`src/rtl/fib_seq_gen.sv`:
```
// Iterative generalised Fibonacci generator: F(0)=seed0, F(1)=seed1, F(k)=F(k-1)+F(k-2).
// One addition per clock; result is F(i) mod 2^W with a sticky overflow flag.
module fib_seq_gen #(
  parameter int W  = 20,
  parameter int IW = 5
) (
  input  logic          clk,
  input  logic          rst,
  input  logic          start,
  input  logic          abort,
  input  logic [IW-1:0] i,
  input  logic [W-1:0]  seed0,
  input  logic [W-1:0]  seed1,
  output logic          busy,
  output logic          done,
  output logic [W-1:0]  result,
  output logic          overflow
);

  typedef enum logic [1:0] {
    IDLE = 2'd0,
    CALC = 2'd1,
    FIN  = 2'd2
  } state_t;

  state_t        state_reg, state_next;
  logic [W-1:0]  a_reg, a_next;
  logic [W-1:0]  b_reg, b_next;
  logic [IW-1:0] cnt_reg, cnt_next;
  logic          oa_reg, oa_next;
  logic          ob_reg, ob_next;
  logic [W-1:0]  result_reg, result_next;
  logic          overflow_reg, overflow_next;
  logic [W:0]    sum;

  // oa/ob track whether the term held in a/b has ever exceeded W bits.
  assign sum = {1'b0, a_reg} + {1'b0, b_reg};

  always_ff @(posedge clk or negedge rst) begin
    if (!rst) begin
      state_reg    <= IDLE;
      a_reg        <= '0;
      b_reg        <= '0;
      cnt_reg      <= '0;
      oa_reg       <= 1'b0;
      ob_reg       <= 1'b0;
      result_reg   <= '0;
      overflow_reg <= 1'b0;
    end else begin
      state_reg    <= state_next;
      a_reg        <= a_next;
      b_reg        <= b_next;
      cnt_reg      <= cnt_next;
      oa_reg       <= oa_next;
      ob_reg       <= ob_next;
      result_reg   <= result_next;
      overflow_reg <= overflow_next;
    end
  end

  always_comb begin
    state_next    = state_reg;
    a_next        = a_reg;
    b_next        = b_reg;
    cnt_next      = cnt_reg;
    oa_next       = oa_reg;
    ob_next       = ob_reg;
    result_next   = result_reg;
    overflow_next = overflow_reg;
    case (state_reg)
      IDLE: begin
        if (start) begin
          a_next     = seed0;
          b_next     = seed1;
          cnt_next   = i;
          oa_next    = 1'b0;
          ob_next    = 1'b0;
          state_next = CALC;
        end
      end
      CALC: begin
        if (abort) begin
          state_next = IDLE;
        end else if (cnt_reg != '0) begin
          a_next   = b_reg;
          b_next   = sum[W-1:0];
          oa_next  = ob_reg;
          ob_next  = oa_reg | ob_reg | sum[W];
          cnt_next = cnt_reg - 1'b1;
        end else begin
          // Only a's flag is published; b already holds F(i+1).
          result_next   = a_reg;
          overflow_next = oa_reg;
          state_next    = FIN;
        end
      end
      FIN: begin
        state_next = IDLE;
      end
      default: begin
        state_next = IDLE;
      end
    endcase
  end

  assign busy     = (state_reg != IDLE);
  assign done     = (state_reg == FIN);
  assign result   = result_reg;
  assign overflow = overflow_reg;

endmodule

```
`config.mk`:
```
export PLATFORM = asap7
export DESIGN_NAME = fib_seq_gen
export DESIGN_NICKNAME = d
export VERILOG_FILES = /design/src/rtl/fib_seq_gen.sv
export SDC_FILE = /design/constraint.sdc
export NUM_CORES = 1
export LEC_CHECK = 0
export BUFFER_PORTS_ARGS = -buffer_cell BUFx2_ASAP7_75t_R
export CAP_MARGIN = 20
export CORE_MARGIN = 1
export CORE_UTILIZATION = 61
export CORNER = BC
export CTS_BUF_LIST = BUFx8_ASAP7_75t_R
export DETAILED_ROUTE_END_ITERATION = 8
export GPL_TIMING_DRIVEN = 0
export PLACE_DENSITY_LB_ADDON = 0.2
export SKIP_LAST_GASP = 1
export SYNTH_ARGS = -nofsm -noshare
export SYNTH_HDL_FRONTEND = slang
export SYNTH_SLANG_ARGS = --single-unit
```
`constraint.sdc`:
```
# times in ps, capacitances in fF
create_clock -name clk -period 270 [get_ports clk]
set_input_delay 81 -clock clk [delete_from_list [all_inputs] [get_ports clk]]
set_output_delay 81 -clock clk [all_outputs]
set_load 5 [all_outputs]
```
==> results.toml, run 1 <==
[placed_design]
post-place-ws_ps = -0.6526
port_buffers = 71
placed_cell_area_um2 = 86.24
dp_hpwl_um = 1263
dpl.cell_count = 773
routabilityCongestion = 0.5904

[timing]
worst_slew_pin_slew_ps = 240.3
fin_hold_ws_ps = 40.40
period_share_pct = 97.99
drv_slew = 0
hold_viol = 0
setup_viol = 0
layout_setup_ws_ps = 5.429
skew_ps = 2.249
slew_headroom_pct = 24.89
final.min_clock_period_ps = 264.6
max_freq_ghz = 3.780

[die]
die_h_um = 13.14
rows = 40
core_um2 = 119.6
dieArea_um2 = 172.7
start_util_pct = 63.33
io_pins = 72
fp.dieW_um = 13.14

[cells_and_area]
area_growth_pct = 17.08
final_common_cell = "BUFx2"
fin_nets = 760
drive_gt1_share_pct = 39.22
final_cell_mix = "98 x BUFx2, 70 x DFFASRHQNx1, 70 x TIEHIx1"
final_area_um2 = 88.65
antennaDiodeCount = 0
stdcell_count = 794

[synth]
synth_area_per_cell_um2 = 0.1369
synthDistinctLibCells = 47
synth_seq_area_share_pct = 35.05
syn_inst = 553
synth_top_area_share_pct = 35.05
yosys_register_bits = 70
syn_area_um2 = 75.71
synth_area_leaders = "DFFASRHQNx1 35%, NAND2x1 7.5%, OA21x2 5.3%"
synth-main-ff-cell = "DFFASRHQNx1"
yosysTopAreaCell = "DFFASRHQNx1"
ys_warn_count = 1
ys_async_sr_fraction_pct = 100.0

[setup_path]
critical_path.top_delay_family = "adder cells"
worstSetupPathType = "reg2reg"
crit_required_ps = 305
path_cells = "NOR2x1 > FAx1 > MAJx2 > MAJx2 > OA21x2 > OA21x2 > OR3x1 > OR3x1 > AO32x1"
cpMaxStageDelayCell = "DFFASRHQNx1"
worst_setup_path_end_kind = "register"
crit_fanout = 5
cp_num_buf_inv = 0
slowest_delay_ps = 52
cp-start-kind = "register"
critPathArrivalTime_ps = 300

[run]
maxCapViolCount = 0

[power_and_ir_drop]
power.density_mw_per_mm2 = 39350
p_leak_nw = 48.03
ir_drop_mv = 19.96
power_mw = 3.488

[cts]
numClockSinks = 70
clock_latency_ps = 41
cts_buffers = 9
clock_path_buffers = 2
cts_root_buf = "BUFx8"
htreeDepth = 3
cts_tree = "built"
clk_pin_slew_ps = 12

[route]
drt-vias-per-instance = 7.535
drt_iter0_drc = 224
wl_m3_um = 860
highest_layer = "M5"
vias = 5983
detail_route.wl_per_cell_um = 2.194
wl_m4_um = 205
drt-m2-wl_um = 622
drt_pass1_iterations = 6
drt_wl_total_um = 1742
detail-route-antenna-nets = 0
drc = 0

[global_routing]
grt_usage_pct = 12.33
grt_pass1_vias = 5456
grt_max_degree = 71
grt_pass1_wl_um = 2747
grt_overflow_total = 0

[worst_hold_path]
hold_class = "reg2reg"

[run_status]
outcome = "finished clean"
-- synthesized netlist by cell type, drive strengths merged, types with 6 or more instances --
master     instances
AO21              25
OR3               19
AOI22             11
AOI211             8
MAJ               16
BUF               44
AND4               7
OR2               13
OAI22              6
OA211             28
XNOR2              8
AND2              12
AND3              27
DFFASRHQN         70
INV               50
OA21              39
OAI21             18
XOR2              22
AOI21             24
NOR2              12
NAND2             66
-- cell type report --
class	count	area (um^2)
Multi-Input combinational cell	388	43.20
Fill cell	622	30.91
Sequential cell	70	26.54
Timing Repair Buffer	77	5.701
Buffer	44	3.718
Tie cell	70	3.062
Tap cell	80	2.333
Inverter	50	2.231
Clock buffer	9	1.575
Clock inverter	6	0.2916
-- where the power goes --
group / leakage (nW) / total [mW] / internal [mW] / switching [mW]
registers: 8.10 / 0.816 / 0.644 / 0.173
clock network: 1.50 / 0.298 / 0.156 / 0.142
logic: 38.4 / 2.37 / 1.13 / 1.24
-- path summary, 6_finish.rpt --
path / startpoint / end / slack, ps / cells after the start
max: b_reg[0]$_DFFE_PN0P_ / b_reg[14]$_DFFE_PN0P_ / 5 / 9
min in group asynchronous: rst / result[4]$_DFFE_PN0P_ / 83 / 1
max in group asynchronous: rst / b_reg[16]$_DFFE_PN0P_ / 135 / 1
min: ob_reg$_DFFE_PN0P_ / oa_reg$_DFFE_PN0P_ / 40 / 1
max reg2reg: b_reg[0]$_DFFE_PN0P_ / b_reg[14]$_DFFE_PN0P_ / 5 / 9
min reg2reg: ob_reg$_DFFE_PN0P_ / oa_reg$_DFFE_PN0P_ / 40 / 1
-- kinds of logic (layout without fill, tap and decap cells) --
kind of cell	count (synthesis)	after routing	share of synthesized area (%)
other cells	1	70	0.05777
xor+xnor	30	30	6.412
flops	70	70	35.05
compound gates	174	174	27.40
fa+ha+maj	17	17	3.043
buf+inv	94	186	7.837
simple gates	167	167	20.20
-- routing by layer --
metal  track usage (%)  vias to the layer above
M1                   -                     2152
M2               28.98                     3241
M3               24.82                      520
M4               2.825                       70
M5               3.611                        0
M6                   0                        0
M7                   0                        -
-- timing repair --
action,CTS,global route
hold buffers,0,0
setup buffers,1,5
gates resized for setup,0,1
endpoints found under the setup margin,1,5
pin swaps,0,1
-- through the flow --
step / utilization (%) / setup TNS (ps)
2_1_floorplan: - / 0
3_3_place_gp: 72.13 / 0
3_5_place_dp: 72.13 / -0.6526
4_1_cts: 73.77 / 0
5_1_grt: 74.15 / -0.7586
6_report: 74.15 / 0
Note: power is estimated with default switching activity, not from simulation.
==> inputs of run 2 (changes only) <==
Settings changed: CORE_UTILIZATION 61 to 50.
==> results.toml, run 2 (same netlist as run 1, synthesis figures left out) <==
[cells_and_area]
final_area_um2 = 89.89
area_growth_pct = 18.72
stdcell_count = 805
multi_input_area_um2 = 43.20
antennaDiodeCount = 0
fillers = 813
final_common_cell = "BUFx2"
drive_gt1_share_pct = 39.72
ff_latch_area_um2 = 26.54
fin_nets = 760
final_cell_mix = "98 x BUFx2, 70 x DFFASRHQNx1, 70 x TIEHIx1"

[cts]
clk_pin_slew_ps = 12
cts_buffers = 9
numClockSinks = 70
htreeDepth = 3
clock_path_buffers = 2
cts_root_buf = "BUFx8"
cts_tree = "built"
clock_latency_ps = 41
hold_buffers = 0

[timing]
worst_slew_pin_slew_ps = 61.60
hold_viol = 0
rsz0062_at_grt = "true"
layout_setup_ws_ps = 2.983
final.min_clock_period_ps = 267.0
skew_ps = 2.382
setup_viol = 0
slew_headroom_pct = 80.75
drv_slew = 0
max_freq_ghz = 3.745
period_share_pct = 98.90
setup_tns_ps = 0

[power_and_ir_drop]
seq_power_share_pct = 23.2
power_mw = 3.534
power_frac_clock_pct = 10.0
power.density_mw_per_mm2 = 39320
p_leak_nw = 49.03
p_comb_share_pct = 66.9
sw_frac_of_total_pct = 44.19
p_switching_mw = 1.562
p_int_mw = 1.972
ir_drop_mv = 8.716

[route]
wl_m3_um = 872
detail_route.wl_per_cell_um = 2.226
drc = 0
drt_pass1_iterations = 3
vias = 5923
drt-m2-wl_um = 674
drt_iter0_drc = 152
wl_m4_um = 189
drt-vias-per-instance = 7.358
drt_wl_total_um = 1792
detail-route-antenna-nets = 0

[placed_design]
post-place-ws_ps = 3.187
routabilityCongestion = 0.5764
placed_cell_area_um2 = 86.53
dpl.cell_count = 783
dp_hpwl_um = 1310
port_buffers = 71

[die]
io_pins = 72
rows = 45
die_h_um = 14.31
core_um2 = 148.9
dieArea_um2 = 204.6
start_util_pct = 50.84
fp.dieW_um = 14.31

[run]
maxCapViolCount = 0

[setup_path]
r2r_end = "b_reg[14]$_DFFE_PN0P_"
worstSetupPathType = "reg2reg"
critPathArrivalTime_ps = 303
r2r-start = "a_reg[0]$_DFFE_PN0P_"
rr_worst_depth = 9
worst_setup_path_end_kind = "register"
crit_required_ps = 306
cp-start-kind = "register"
rrSetupSlack_ps = 3
crit_fanout = 5

[worst_hold_path]
hold_class = "reg2reg"
hold_path_end = "oa_reg$_DFFE_PN0P_"
worstHoldPathCells = 1
hold_start = "ob_reg$_DFFE_PN0P_"

[global_routing]
grt_pass1_vias = 5352
grt_pass1_wl_um = 2763
grt_overflow_total = 0
grt_usage_pct = 10.68
grt_max_degree = 71

[run_status]
outcome = "finished clean"
run 2: final cells by class:
class                   count  share of cell area [%]
clock inverters             4                  0.2758
plain buffers              44                   4.136
well taps                  90                   2.920
clock buffers              12                   2.336
tie cells                  70                   3.406
repair buffers             77                   6.861
inverters                  50                   2.482
flip-flops and latches     70                   29.52
multi-input cells         388                   48.06
run 2: what timing repair did:
action | in CTS | in global routing
setup buffers | 0 | 4
gates resized for setup | 0 | 1
setup endpoints to repair | 0 | 6
run 2: power groups by stage:
stage	Sequential [mW]	Clock [mW]	Combinational (mW)
3_3_place_gp	0.824	0	2.29
4_1_cts	0.820	0.357	2.33
3_5_place_dp	0.828	0	2.32
5_1_grt	0.832	0.369	2.44
6_report	0.818	0.352	2.36
2_1_floorplan	0.805	0	2.05
run 2: metal layers:
layer	vias to the layer above	global-route usage (%)	part of all wire (%)
M7	-	0	0
M6	0	0	0
M5	0	3.368	3.0
M4	61	2.715	11
M3	437	20.95	49
M2	3272	25.18	38
M1	2153	-	-
run 2: through the flow:
stage / utilization [%] / hold WS, ps
after floorplan: - / 39.19
after global placement: 58.10 / 39.77
after detailed placement: 58.10 / 40.79
after CTS: 59.68 / 41.21
after global routing: 60.35 / 42.82
final: 60.35 / 41.34
run 2: worst max path at each step:
| stage | slack, ps | start | to | cells after the start |
|---|---|---|---|---|
| floorplan | 18 | a_reg[0]$_DFFE_PN0P_ | b_reg[14]$_DFFE_PN0P_ | 9 |
| global placement | 5 | a_reg[0]$_DFFE_PN0P_ | b_reg[14]$_DFFE_PN0P_ | 9 |
| detailed placement | 3 | a_reg[0]$_DFFE_PN0P_ | b_reg[14]$_DFFE_PN0P_ | 9 |
| CTS | 0.7 | a_reg[0]$_DFFE_PN0P_ | b_reg[14]$_DFFE_PN0P_ | 9 |
| global route | -4 | a_reg[0]$_DFFE_PN0P_ | b_reg[14]$_DFFE_PN0P_ | 9 |
| finish | 3 | a_reg[0]$_DFFE_PN0P_ | b_reg[14]$_DFFE_PN0P_ | 9 |
run 2: worst max-delay path: stages (launching register included):
cell         delay [ps]
DFFASRHQNx1          53
NOR2x1               20
FAx1                 24
MAJx2                26
MAJx2                21
OA21x2               23
OA21x2               25
OR3x1                25
OR3x1                22
AO32x1               20
==> inputs of run 3 (changes only) <==
Settings changed: CTS_BUF_LIST BUFx8_ASAP7_75t_R to BUFx4_ASAP7_75t_R.
==> results.toml, run 3 (same netlist as run 1, synthesis figures left out) <==
[run_status]
outcome = "finished clean"

[route]
drt-m2-wl_um = 676
drc = 0
wl_m3_um = 879
detail_route.wl_per_cell_um = 2.232
detail-route-antenna-nets = 0
wl_m4_um = 183
drt_iter0_drc = 153
drt_pass1_iterations = 4
vias = 5870
drt_wl_total_um = 1792
drt-vias-per-instance = 7.310
highest_layer = "M5"

[global_routing]
grt_max_degree = 71
grt_pass1_wl_um = 2761
grt_pass1_vias = 5368
grt_usage_pct = 10.63
grt_overflow_total = 0

[cts]
clk_pin_slew_ps = 18
cts_root_buf = "BUFx4"
clock_path_buffers = 2
numClockSinks = 70
htreeDepth = 3
hold_buffers = 0
cts_buffers = 9
clock_latency_ps = 48
cts_tree = "built"

[setup_path]
r2r_end = "b_reg[14]$_DFFE_PN0P_"
worst_setup_path_end_kind = "register"
crit_required_ps = 313
crit_fanout = 5
cp-start-kind = "register"
rr_worst_depth = 9
r2r-start = "b_reg[0]$_DFFE_PN0P_"
rrSetupSlack_ps = 6
worstSetupPathType = "reg2reg"
critPathArrivalTime_ps = 307

[die]
core_um2 = 148.9
rows = 45
dieArea_um2 = 204.6
io_pins = 72
start_util_pct = 50.84
fp.dieW_um = 14.31
die_h_um = 14.31

[power_and_ir_drop]
power.density_mw_per_mm2 = 38530
p_leak_nw = 47.66
ir_drop_mv = 8.648

[cells_and_area]
fillers = 824
final_cell_mix = "98 x BUFx2, 70 x DFFASRHQNx1, 70 x TIEHIx1"
final_area_um2 = 88.53
stdcell_count = 803
multi_input_area_um2 = 43.20
utilization_pct = 59.44
fin_nets = 758
ff_latch_area_um2 = 26.54
drive_gt1_share_pct = 39.69
final_common_cell = "BUFx2"
antennaDiodeCount = 0
area_growth_pct = 16.93

[timing]
setup_viol = 0
setup_tns_ps = 0
final.min_clock_period_ps = 264.2
hold_viol = 0
rsz0062_at_grt = "false"
skew_ps = 3.739
worst_slew_pin_slew_ps = 139.9
slew_headroom_pct = 56.29
period_share_pct = 97.84
drv_slew = 0
max_freq_ghz = 3.786

[placed_design]
dp_hpwl_um = 1310
routabilityCongestion = 0.5764
dpl.cell_count = 783
port_buffers = 71
placed_cell_area_um2 = 86.53

[worst_hold_path]
hold_class = "reg2reg"
hold_start = "ob_reg$_DFFE_PN0P_"
hold_path_end = "ob_reg$_DFFE_PN0P_"
worstHoldPathCells = 1

[run]
maxCapViolCount = 0
-- run 3: area by class of cell --
cell class | instances | area share, %
plain buffers | 44 | 4.200
repair buffers | 75 | 6.505
flip-flops and latches | 70 | 29.97
clock inverters | 6 | 0.4282
inverters | 50 | 2.520
multi-input cells | 388 | 48.80
clock buffers | 10 | 1.153
well taps | 90 | 2.964
tie cells | 70 | 3.458
-- run 3: worst max path at each step --
stage | start | to | slack (ps) | cells after the start
after global placement | a_reg[0]$_DFFE_PN0P_ | b_reg[14]$_DFFE_PN0P_ | 5 | 9
final | b_reg[0]$_DFFE_PN0P_ | b_reg[14]$_DFFE_PN0P_ | 6 | 9
after floorplan | a_reg[0]$_DFFE_PN0P_ | b_reg[14]$_DFFE_PN0P_ | 18 | 9
after detailed placement | a_reg[0]$_DFFE_PN0P_ | b_reg[14]$_DFFE_PN0P_ | 3 | 9
after CTS | b_reg[0]$_DFFE_PN0P_ | b_reg[14]$_DFFE_PN0P_ | 7 | 9
after global routing | b_reg[0]$_DFFE_PN0P_ | b_reg[14]$_DFFE_PN0P_ | 0.4 | 9
-- run 3: metal layers --
layer	up-vias	track usage (%)
M7	-	0
M6	0	0
M5	0	3.189
M4	50	2.715
M3	383	21.10
M2	3288	24.92
M1	2149	-
-- run 3: per-stage QoR --
| step | total power [mW] | hold WS [ps] | worst slack [ps] |
|---|---|---|---|
| 2_1_floorplan | 2.859 | 39.19 | 17.78 |
| 3_3_place_gp | 3.115 | 39.77 | 4.634 |
| 3_5_place_dp | 3.143 | 40.79 | 3.187 |
| 4_1_cts | 3.391 | 41.11 | 7.388 |
| 5_1_grt | 3.517 | 43.40 | 0.4476 |
| 6_report | 3.411 | 41.43 | 5.835 |
-- run 3: repair_timing --
action                                 CTS  global route
cloned                                   0             0
pin swaps                                0             1
gates resized for setup                  0             1
endpoints found under the hold margin    0             0
setup buffers                            1             2
setup endpoints to repair                1             7
-- run 3: worst max-delay path, stage by stage (launching register included) --
cell and delay, ps:
DFFASRHQNx1 54, NOR2x1 19, FAx1 23, MAJx2 25, MAJx2 21, OA21x2 23, OA21x2 25, OR3x1 25
OR3x1 21, AO32x1 20
-- run 3: power by group --
group / switching (mW) / total, mW / internal [mW] / leakage [nW]
logic: 1.24 / 2.36 / 1.12 / 38.6
clock network: 0.144 / 0.240 / 0.0962 / 0.989
registers: 0.174 / 0.814 / 0.640 / 8.10
total: 1.55 / 3.41 / 1.86 / 47.7
